$ cat config.mk
export PLATFORM = ihp-sg13g2
export DESIGN_NAME = multi_channel_clock_gating
export DESIGN_NICKNAME = d
export VERILOG_FILES = /design/src/rtl/clock_gating_pkg.sv /design/src/rtl/clock_gate_cell.sv /design/src/rtl/multi_channel_clock_gating.sv
export SDC_FILE = /design/constraint.sdc
export NUM_CORES = 1
export LEC_CHECK = 0
export BUFFER_PORTS_ARGS = -buffer_cell sg13g2_buf_2
export CELL_PAD_IN_SITES_DETAIL_PLACEMENT = 1
export CELL_PAD_IN_SITES_GLOBAL_PLACEMENT = 2
export CORE_MARGIN = 20
export CORE_UTILIZATION = 36
export CTS_BUF_LIST = sg13g2_buf_8 sg13g2_buf_16
export DETAILED_ROUTE_END_ITERATION = 8
export GPL_ROUTABILITY_DRIVEN = 0
export PLACE_DENSITY_LB_ADDON = 0.25
export SYNTH_ARGS = -nofsm -noshare
export SYNTH_HDL_FRONTEND = slang
export SYNTH_SLANG_ARGS = --single-unit
$ cat constraint.sdc
create_clock -name clk -period 1.38 [get_ports clk]
set_input_delay 0.138 -clock clk [delete_from_list [all_inputs] [get_ports clk]]
set_output_delay 0.138 -clock clk [all_outputs]
set_load 0.02 [all_outputs]
$ cat src/rtl/clock_gating_pkg.sv
`timescale 1ns/1ps
// Shared definitions for the multi-channel clock gater: channel state encoding and default sizing.
package clock_gating_pkg;

  typedef enum logic [1:0] {
    GATED     = 2'b00,
    ACTIVE    = 2'b01,
    COUNTDOWN = 2'b10
  } cg_state_t;

  localparam int unsigned DEF_N_CH  = 4;
  localparam int unsigned DEF_CNT_W = 8;

endpackage

$ cat src/rtl/clock_gate_cell.sv
`timescale 1ns/1ps
// Glitch-free clock gate: enable captured by a latch open while clk is low, ANDed with clk.
// Reset clears the latch asynchronously, so an in-flight high phase is cut short immediately.
module clock_gate_cell (
  input  logic clk,
  input  logic reset_n,
  input  logic i_en,
  output logic o_gclk
);

  logic r_en_lat;

  always_latch begin
    if (!reset_n) begin
      r_en_lat <= 1'b0;
    end else if (!clk) begin
      r_en_lat <= i_en;
    end
  end

  assign o_gclk = clk & r_en_lat;

endmodule

$ cat src/rtl/multi_channel_clock_gating.sv
`timescale 1ns/1ps
// Per-channel activity-driven clock gating with idle hysteresis; clk_en/wake are registered,
// gated_clk follows clk_en by one cycle. No flow control: inputs are sampled every posedge.
module multi_channel_clock_gating
  import clock_gating_pkg::*;
#(
  parameter int unsigned N_CH  = DEF_N_CH,
  parameter int unsigned CNT_W = DEF_CNT_W
) (
  input  logic             clk,
  input  logic             reset_n,
  input  logic [N_CH-1:0]  activity,
  input  logic [N_CH-1:0]  force_on,
  input  logic [CNT_W-1:0] idle_limit,
  output logic [N_CH-1:0]  gated_clk,
  output logic [N_CH-1:0]  clk_en,
  output logic [N_CH-1:0]  wake
);

  localparam logic [CNT_W-1:0] LIM_ONE = CNT_W'(1);

  // idle_limit of 0 or 1 both gate on the first low sample
  logic w_lim_le1;
  assign w_lim_le1 = (idle_limit <= LIM_ONE);

  for (genvar g = 0; g < N_CH; g++) begin : g_ch
    cg_state_t        r_state;
    cg_state_t        w_nxt_state;
    logic [CNT_W-1:0] r_cnt;
    logic [CNT_W-1:0] w_nxt_cnt;
    logic [CNT_W:0]   w_inc;
    logic             r_en;
    logic             r_wake;
    logic             w_nxt_wake;
    logic             w_dem;

    assign w_dem = activity[g] | force_on[g];
    // One extra bit so the increment can never wrap, even if idle_limit shrank mid-countdown
    assign w_inc = {1'b0, r_cnt} + {{CNT_W{1'b0}}, 1'b1};

    always_comb begin
      w_nxt_state = r_state;
      w_nxt_cnt   = r_cnt;
      w_nxt_wake  = 1'b0;
      case (r_state)
        GATED: begin
          if (w_dem) begin
            w_nxt_state = ACTIVE;
            w_nxt_cnt   = '0;
            w_nxt_wake  = 1'b1;
          end
        end
        ACTIVE: begin
          w_nxt_cnt = '0;
          if (!w_dem) begin
            if (w_lim_le1) begin
              w_nxt_state = GATED;
            end else begin
              w_nxt_state = COUNTDOWN;
              w_nxt_cnt   = LIM_ONE;
            end
          end
        end
        COUNTDOWN: begin
          if (w_dem) begin
            w_nxt_state = ACTIVE;
            w_nxt_cnt   = '0;
          end else if (w_inc >= {1'b0, idle_limit}) begin
            w_nxt_state = GATED;
            w_nxt_cnt   = '0;
          end else begin
            w_nxt_cnt = w_inc[CNT_W-1:0];
          end
        end
        default: begin
          w_nxt_state = GATED;
          w_nxt_cnt   = '0;
        end
      endcase
    end

    always_ff @(posedge clk or negedge reset_n) begin
      if (!reset_n) begin
        r_state <= GATED;
        r_cnt   <= '0;
        r_en    <= 1'b0;
        r_wake  <= 1'b0;
      end else begin
        r_state <= w_nxt_state;
        r_cnt   <= w_nxt_cnt;
        r_en    <= (w_nxt_state != GATED);
        r_wake  <= w_nxt_wake;
      end
    end

    assign clk_en[g] = r_en;
    assign wake[g]   = r_wake;

    clock_gate_cell u_cell (
      .clk     (clk),
      .reset_n (reset_n),
      .i_en    (r_en),
      .o_gclk  (gated_clk[g])
    );
  end

endmodule

=== Word-level counts from Yosys, hierarchy flattened ===
Cells that the tools add are included.
W data, S select, Z words.

* Output and inout port bits: 12
* Word-level logic and storage cells: 117
* Latch bits: 4
* Register bits: 48
* Input bits: 18

* $lt $le $gt $ge: 5
* Equal/unequal tests: 12
* Multiplexer cells: 60
* Bitwise gates (word level): 8
* Add/sub/neg operators: 4
* Reductions and logical operators: 8

{| class="wikitable"
|+ Operators with widths
! kind !! count
|-
| $mux W8 || 13
|-
| $pmux W8 S3 || 4
|-
| $add A8 B1 Y9 const B || 4
|-
| $ge A9 B8 Y1 || 4
|-
| $mux W2 || 17
|-
| $pmux W2 S3 || 4
|-
| $mux W1 || 22
|-
| $eq A2 B1 Y1 const B || 4
|-
| $eq A2 B2 Y1 const B || 4
|-
| $le A8 B1 Y1 const B || 1
|-
| $logic_not A2 Y1 || 4
|-
| $ne A2 B2 Y1 const B || 4
|-
| $reduce_bool A2 Y1 || 4
|-
| $and A1 B1 Y1 || 4
|-
| $or A1 B1 Y1 || 4
|}

=== Depth between registers and ports, before layout ===
Gate-level depths: netlist (run 1).

* Depth after elaboration: 6
* Gate-level depth with buffers: 13
* Gate-level depth less buffers: 8

=== Hierarchy ===
From an unflattened synthesis (run 1), not the netlist that was laid out.

* Cell total of the unflattened synthesis: 463
* Area, all modules: 6417.2 µm²

{| class="wikitable"
|+ Modules (own cells, without submodules)
! module !! area an instance (µm²) !! times used !! cells an instance
|-
| multi_channel_clock_gating || 6192.2 || 1 || 447
|-
| clock_gate_cell || 56.2 || 4 || 4
|}

==> results.toml, run 1 <==
[yosys]
ys_types = 37
netlist_instances = 470
yosysWarnings = 1
avgSynthCellArea_sq_um = 14.35
synth_flop_cell = "dfrbpq_1"
synth_top_area_share = 0.3486
syn_nets = 488
yosys-top-cells-area = "dfrbpq_1, o21ai_1, a21oi_1, nand2_1, buf_8"
yosys_register_bits = 52
synth.largest_area_cell = "dfrbpq_1"
syn_area_sq_mm = 0.006746

[timing]
clock_skew_ns = 0.01133
fmax_mhz = 680.6
hold_viol = 0
drv_fanout = 0
fin_crit_ns = 1.469
rsz0062_at_grt = "true"
fin_ws_ns = -0.08925
max_slew.worst_pin.slew_ns = 0.4199
period_share = 1.065
slew_headroom = 0.8325
setup_viol = 31
finalMaxSlewViolations = 0

[outcome]
status = "finished with violations"
violations = "setup timing"

[layout]
drive_above_1_share = 0.2242
fin_nets = 623
layout-area-overhead-vs-synth_pct = 22.49
design_area_sq_mm = 0.008263
n_antenna_cell = 0
utilization = 0.4581

[flow_run]
max-cap-violations = 0

[min_path]
hold_end = "g_ch[1].r_state[0]"
hp-start = "activity[1]"
min_path_type = "in -> reg"
hold_path_depth = 3

[global_routing]
globalRoute.busiestLayer = "Metal2"
metal2_usage = 0.1822
overflow = 0
grt_pass1_wl_mm = 24.34
first_global_vias = 3845
grt_use_metal4 = 0.002776
track_usage = 0.07012
antenna_found_initial = 0
grt_max_degree = 9
use_metal3 = 0.1051

[routing]
ant_nets = 0
firstDrtPassIters = 4
drt_iter0_markers = 154
routedWlPerCell_um = 25.34
num_vias = 3695
metal4_wirelength_um = 411
metal2Wirelength_mm = 8.573
metal3_wirelength_mm = 6.497
drc_errors = 0
viasPerCell = 6.047
drt-total-wl_mm = 15.48

[critical_path]
critPathRequiredTime_ns = 1.57
end_kind = "flip-flop"
worstPathArrival_ns = 1.66
r2r_end = "g_ch[1].r_cnt[4]"
reg2reg_from = "g_ch[1].r_cnt[3]"
worst-path-max-fanout = 6
reg2reg_depth = 9
worst_setup_path_start_kind = "flip-flop"
crit_type = "reg -> reg"
r2r_slack_ns = -0.09

[floorplan]
taps = 0
rows = 35
core_area_sq_mm = 0.01804
initial_core_util = 0.3740
pin_count = 30
die_h_um = 176.9
die_x_um = 176.9
dieArea_sq_mm = 0.03129

[clocking]
clk_pin_slew_ns = 0.03
cts_tree = "built"
insertion_delay_ns = 0.30

[pwr]
p_leak_nw = 604.2
power.density_mw_per_mm2 = 515.8
vdd.ir_drop.worst_mv = 6.179

[placement]
dp_slack_ns = -0.1593
portBuffers = 29
dpl.hpwl_mm = 11.22
place_area_sq_mm = 0.007174
==> routing by layer <==
layer / vias up / share of wire
Metal5: - / 0
Metal4: 0 / 0.027
Metal3: 70 / 0.42
Metal2: 1697 / 0.55
Metal1: 1928 / -
==> flip-flops by register name (all words and copies together), names as in the netlist <==
| signal | flops |
|---|---|
| g_ch.u_cell.r_en_lat | 4 |
| g_ch.r_en | 4 |
| g_ch.r_wake | 4 |
| g_ch.r_state | 8 |
| g_ch.r_cnt | 32 |
==> repair_timing <==
| action | in CTS | in global routing |
|---|---|---|
| endpoints found under the setup margin | 42 | 48 |
| hold buffers | 1 | 0 |
| endpoints found under the hold margin | 1 | 0 |
| pin swaps | 25 | 27 |
| gates resized for setup | 32 | 29 |
| setup buffers | 19 | 9 |
==> critical path: stages, from the launching register on <==
cell and delay, ns:
dfrbpq_1 0.18, and4_2 0.22, and3_2 0.19, nand2b_2 0.12, a21oi_2 0.07, nor4_2 0.09, a22oi_1 0.15, buf_2 0.12
o21ai_1 0.08, a21o_1 0.12
==> area by class of cell <==
cell class                 count  area [sq um]
fill                        1297          9772
inverter                      30         177.8
clock inverter                 8         43.55
multi-input combinational    333          3433
clock buffer                  27         636.9
timing repair buffer         161          1482
sequential                    52          2489
==> cell usage in the layout, fill, tap and decap left out, types with 3 or more instances in the layout <==
cell	n
buf_1	105
o21ai_1	61
buf_8	40
dfrbpq_1	40
buf_2	39
nand2_1	37
inv_1	36
a21oi_1	25
nand2b_1	24
a21o_1	16
nand3_1	16
nor2_1	15
a22oi_1	14
a21oi_2	14
and2_1	11
nor2b_1	10
nor3_1	9
a221oi_1	8
or3_1	8
dfrbpq_2	8
or2_1	7
nand2_2	7
nand4_1	6
xnor2_1	6
nor3_2	6
nand3b_1	5
xor2_1	5
and4_2	4
nor4_2	4
dlhq_1	4
nor4_1	3
nor2_2	3
and3_2	3
buf_4	3
==> through the flow <==
step	hold slack, ns	setup TNS [ns]	instances	total power, mW
after floorplan	-0.5520	-0.5202	470	2.312
after global placement	-0.1956	-1.966	553	2.427
after detailed placement	-0.2079	-3.238	553	2.434
after CTS	0.05963	-0.7196	604	4.287
after global routing	0.07406	-4.007	611	4.426
final	0.06944	-0.9074	611	4.262
==> report_power, final <==
group / internal (mW) / total (mW) / switching, mW
Sequential: 1.99 / 2.01 / 0.0237
Clock: 1.28 / 1.92 / 0.644
Combinational: 0.135 / 0.326 / 0.192
==> cell usage after synthesis, types with 9 or more instances <==
cell type and number:
nand2b_1 25, a21o_1 16, dfrbpq_1 48, nor2_1 17, o21ai_1 61, and2_1 12, buf_1 21, buf_8 13
inv_1 30, nor2b_1 11, a21oi_1 37, buf_4 12, nor3_1 9, nand2_1 43, nand3_1 16, a22oi_1 14
==> worst max-delay path by stage <==
| stage | from | end | slack, ns | cells past startpoint |
|---|---|---|---|---|
| floorplan | g_ch[1].r_cnt[1] | g_ch[1].r_cnt[4] | -0.06 | 12 |
| global placement | idle_limit[2] | g_ch[3].r_cnt[3] | -0.11 | 11 |
| detailed placement | idle_limit[2] | g_ch[3].r_cnt[0] | -0.16 | 11 |
| CTS | g_ch[3].u_cell.r_en_lat | gated_clk[3] | -0.07 | 2 |
| global route | g_ch[2].r_cnt[0] | g_ch[2].r_cnt[2] | -0.19 | 9 |
| finish | g_ch[1].r_cnt[3] | g_ch[1].r_cnt[4] | -0.09 | 9 |
==> cells by family (layout without fill, tap and decap cells) <==
logic type	count (synthesis)	count (layout)	synth area share
muxes	1	1	0.002690
latches	4	4	0.01829
DFF	48	48	0.3486
AOI/OAI and AO/OA	138	138	0.2060
buffers and inverters	85	226	0.1409
and+or+nand+nor	183	183	0.2598
xor gates and xnor gates	11	11	0.02367
No activity file was read; power rests on OpenSTA's default activity.
==> run 2, diff against run 1 <==
Settings changed: PLACE_DENSITY from default to 0.85, PLACE_DENSITY_LB_ADDON 0.25 to default.
==> run 2 against run 1 <==
Routed wire length decreased by 0.81%. Non-clock buffer count is 9 lower. Largest cell class unchanged. First-iteration DRC count is 46% higher. Final cell count shrank 0.82%. Sequential share of layout area decreased by 0.29 points. Power increased by 6.2%. Hold slack better by 0.0044 ns. The run still ends with setup timing unresolved. Utilization up 0.45 points. Die area unchanged. Global-route usage is 0.25 points lower. Combinational power up 2%.
==> results.toml, run 2 (synthesis results as in run 1) <==
[outcome]
status = "finished with violations"
violations = "setup timing"

[critical_path]
worst_setup_path_start_kind = "latch"
r2r_end = "g_ch[0].r_cnt[3]"
crit_type = "latch -> out"
reg2reg_from = "g_ch[0].r_cnt[1]"
r2r_slack_ns = -0.13
end_kind = "output port"
critPathRequiredTime_ns = 1.24
worstPathArrival_ns = 1.39
worst-path-max-fanout = 1
reg2reg_depth = 11
critPathLaunch = "g_ch[1].u_cell.r_en_lat"

[pwr]
p_leak_nw = 598.2
total_power_mw = 4.528
power.density_mw_per_mm2 = 542.6
swShare = 0.1996
pwr-share-clk = 0.480
vdd.ir_drop.worst_mv = 8.123
p_comb_frac = 0.073
power_frac_seq = 0.446
switching_power_mw = 0.9037
p_int_mw = 3.623

[clocking]
cts_tree = "built"
insertion_delay_ns = 0.36
clk_pin_slew_ns = 0.02

[floorplan]
dieArea_sq_mm = 0.03129
rows = 35
core_area_sq_mm = 0.01804
die_x_um = 176.9
die_h_um = 176.9
taps = 0
initial_core_util = 0.3740
pin_count = 30

[timing]
clock_skew_ns = 0.05992
hold_viol = 0
setup_viol = 33
slew_headroom = 0.8050
max_slew.worst_pin.slew_ns = 0.4889
fin_ws_ns = -0.1489
setup_tns_ns = -2.351
finalMaxSlewViolations = 0
drv_fanout = 0
rsz0062_at_grt = "true"

[routing]
metal4_wirelength_um = 405
ant_nets = 0
drt_iter0_markers = 225
num_vias = 3683
drc_errors = 0
routedWlPerCell_um = 25.34
viasPerCell = 6.078
firstDrtPassIters = 4
drt-total-wl_mm = 15.36
metal3_wirelength_mm = 6.189
metal2Wirelength_mm = 8.738

[layout]
mostFrequentLayoutCells = "buf_1, o21ai_1, buf_8"
reg_top3 = "g_ch.r_cnt: 32 flops, g_ch.r_state: 8 flops"
layout-area-overhead-vs-synth_pct = 23.70
drive_above_1_share = 0.2459
largest_reg_flops = 32
design_area_sq_mm = 0.008344
layout_commonest_cell = "buf_1"
top_register = "g_ch.r_cnt"
n_antenna_cell = 0
fin_nets = 618
fill_cells = 1314

[placement]
portBuffers = 29
dp_slack_ns = -0.09633
dpl.hpwl_mm = 10.95
place_area_sq_mm = 0.007013

[min_path]
hp-start = "reset_n"
min_path_type = "in -> gate"
hold_path_depth = 4

[flow_run]
max-cap-violations = 0

[global_routing]
overflow = 0
track_usage = 0.06764
antenna_found_initial = 0
grt_pass1_wl_mm = 23.62
first_global_vias = 3692
grt_max_degree = 9
-- run 2: changes by cell type in the layout (fill, tap and decap cells not counted), moves of 2 or more --
cell / before / now
buf_1: 105 / 93
buf_8: 40 / 45
a21oi_1: 25 / 22
a21oi_2: 14 / 17
nand2_1: 37 / 40
nand2_2: 7 / 4
nor2b_1: 10 / 7
nor2b_2: 1 / 4
and4_1: 1 / 3
and4_2: 4 / 2
buf_4: 3 / 5
nand2b_1: 24 / 22
nand2b_2: 1 / 3
-- run 2: how the worst max path moves through the flow --
stage                        to  slack [ns]  depth (start not counted)
2_1_floorplan  g_ch[1].r_cnt[4]       -0.06                         12
3_3_place_gp   g_ch[1].r_cnt[6]       -0.04                         10
3_5_place_dp   g_ch[1].r_cnt[6]        -0.1                         10
4_1_cts            gated_clk[1]       -0.18                          2
5_1_grt        g_ch[0].r_cnt[3]       -0.23                         11
6_report           gated_clk[1]       -0.15                          2
-- run 2: critical path, cell delays in order, from the launching register on --
cell,delay [ns]
dlhq_1,0.17
and2_2,0.11
buf_8,0.08
-- run 2: timing repair --
| action | CTS | global route |
|---|---|---|
| setup buffers | 18 | 17 |
| hold endpoints to repair | 1 | 0 |
| resized for setup | 25 | 46 |
| setup endpoints to repair | 43 | 48 |
| pin swaps | 20 | 46 |
| hold buffers | 1 | 0 |
-- run 2: power groups by stage --
stage | clock network [mW] | logic [mW] | registers (mW)
floorplan | 0.0825 | 0.209 | 2.02
global placement | 0.0936 | 0.289 | 2.03
detailed placement | 0.0936 | 0.299 | 2.04
CTS | 2.19 | 0.306 | 2.02
global route | 2.30 | 0.365 | 2.03
finish | 2.17 | 0.333 | 2.02
-- run 2: routing by layer --
| metal | up-vias | share of wire | GRT usage |
|---|---|---|---|
| Metal1 | 1919 | - | - |
| Metal2 | 1686 | 0.57 | 0.1833 |
| Metal3 | 76 | 0.40 | 0.09626 |
| Metal4 | 2 | 0.026 | 0.001753 |
| Metal5 | - | 0.0014 | 0 |
-- run 2: layout make-up --
type / count / area, sq um / area share
Clock inverter: 8 / 43.55 / 0.005219
Timing Repair Buffer: 152 / 1448 / 0.1735
Clock buffer: 31 / 731.2 / 0.08763
Inverter: 30 / 170.6 / 0.02044
Sequential cell: 52 / 2489 / 0.2983
Multi-Input combinational cell: 333 / 3462 / 0.4149
-- run 2: metrics by stage --
stage	cells	utilization	hold WS, ns
4_1_cts	590	0.4420	0.05826
5_1_grt	606	0.4627	0.07383
2_1_floorplan	470	-	-0.5520
6_report	606	0.4627	0.07386
3_3_place_gp	536	0.3888	-0.1682
3_5_place_dp	536	0.3888	-0.1552
==> run 3, diff against run 2 <==
Settings changed: SKIP_LAST_GASP from default to 1.
==> run 3 against run 2 <==
The flow still finishes with violations (setup timing). Clock skew rose by 0.00072 ns. Largest power group unchanged. Critical path depth unchanged. Setup slack lost 0.00054 ns. Clock-buffer cell count did not move. First-iteration DRC count grew 9.8%. Critical path type unchanged. Highest routed layer is now Metal4. Power about the same. Cell area up 0.24%. Die area stayed put.
==> results.toml, run 3 (synthesis results as in run 1) <==
[clocking]
cts_tree = "built"
insertion_delay_ns = 0.36
clk_pin_slew_ns = 0.03

[global_routing]
metal2_usage = 0.1836
overflow = 0
antenna_found_initial = 0
grt_use_metal4 = 0.001753
track_usage = 0.06767
grt_max_degree = 9
grt_pass1_wl_mm = 23.62
globalRoute.busiestLayer = "Metal2"
first_global_vias = 3686
use_metal3 = 0.09615

[timing]
max_slew.worst_pin.slew_ns = 0.5091
setup_viol = 33
hold_viol = 0
clock_skew_ns = 0.06064
setup_tns_ns = -1.851
finalMaxSlewViolations = 0
whs_ns = 0.07405
fin_ws_ns = -0.1494
slew_headroom = 0.7970
rsz0062_at_grt = "true"
drv_fanout = 0

[floorplan]
initial_core_util = 0.3740
dieArea_sq_mm = 0.03129
core_area_sq_mm = 0.01804
taps = 0
die_h_um = 176.9
pin_count = 30
rows = 35
die_x_um = 176.9

[pwr]
p_leak_nw = 596.8
power_frac_seq = 0.446
power.density_mw_per_mm2 = 541.4
switching_power_mw = 0.9044
vdd.ir_drop.worst_mv = 6.729
pwr-share-clk = 0.480
p_int_mw = 3.624
total_power_mw = 4.529
p_comb_frac = 0.073
swShare = 0.1997

[placement]
portBuffers = 29
dp.cells = 536
dp_slack_ns = -0.09633
place_area_sq_mm = 0.007013
dpl.hpwl_mm = 10.95

[critical_path]
crit_type = "latch -> out"
critPathRequiredTime_ns = 1.24
end_kind = "output port"
worst-path-max-fanout = 1
worst_setup_path_start_kind = "latch"
worstPathArrival_ns = 1.39

[layout]
largest_reg_flops = 32
layout_commonest_cell = "buf_1"
drive_above_1_share = 0.2484
mostFrequentLayoutCells = "buf_1, o21ai_1, buf_8"
top_register = "g_ch.r_cnt"
fin_nets = 620
utilization = 0.4638
n_antenna_cell = 0
layout-area-overhead-vs-synth_pct = 23.99
design_area_sq_mm = 0.008364
final_cells = 608
reg_top3 = "g_ch.r_cnt: 32 flops, g_ch.r_state: 8 flops"

[flow_run]
max-cap-violations = 0

[routing]
ant_nets = 0
drt_iter0_markers = 247
drt-total-wl_mm = 15.34
num_vias = 3685
firstDrtPassIters = 4
viasPerCell = 6.061
routedWlPerCell_um = 25.23
drc_errors = 0

[min_path]
min_path_type = "in -> reg"

[outcome]
violations = "setup timing"
status = "finished with violations"
run 3: timing repair:
item	CTS	global route
setup buffers	18	19
pin swaps	19	48
hold buffers	1	0
gates resized for setup	24	49
setup endpoints to repair	43	48
hold endpoints to repair	1	0
run 3: power groups by stage:
| stage | clock network (mW) | registers, mW | logic [mW] |
|---|---|---|---|
| after floorplan | 0.0825 | 2.02 | 0.209 |
| after global placement | 0.0936 | 2.03 | 0.289 |
| after detailed placement | 0.0936 | 2.04 | 0.299 |
| after CTS | 2.19 | 2.02 | 0.306 |
| after global routing | 2.30 | 2.03 | 0.366 |
| final | 2.18 | 2.02 | 0.333 |
run 3: layout make-up:
cell class	count	area (sq um)
Clock buffer	31	731.2
Clock inverter	8	43.55
Fill cell	1314	9671
Inverter	30	170.6
Multi-Input combinational cell	333	3466
Sequential cell	52	2489
Timing Repair Buffer	154	1464
run 3: critical path, cell delays in order (launching register included):
cell	delay, ns
dlhq_1	0.17
and2_2	0.11
buf_8	0.08
run 3: worst paths after layout:
path / startpoint / cells past startpoint / endpoint / slack, ns
worst max-delay path: g_ch[1].u_cell.r_en_lat / 2 / gated_clk[1] / -0.15
worst max register to register: g_ch[0].r_cnt[0] / 11 / g_ch[0].r_cnt[3] / -0.13
min in group gated: reset_n / 4 / clock gate / 0.08
worst min-delay path: force_on[3] / 4 / g_ch[3].r_cnt[0] / 0.07
max in group asynchronous: reset_n / 5 / g_ch[1].r_cnt[5] / 0.23
max in group gated: reset_n / 4 / clock gate / 0.59
min in group asynchronous: reset_n / 2 / g_ch[0].r_cnt[1] / 0.46
worst min register to register: g_ch[0].r_en / 1 / g_ch[0].u_cell.r_en_lat / 0.22
run 3: layer usage:
layer	vias up	share of wire	routed length [um]
Metal5	-	0	0
Metal4	0	0.023	354
Metal3	63	0.40	6174
Metal2	1700	0.57	8809
Metal1	1922	-	-
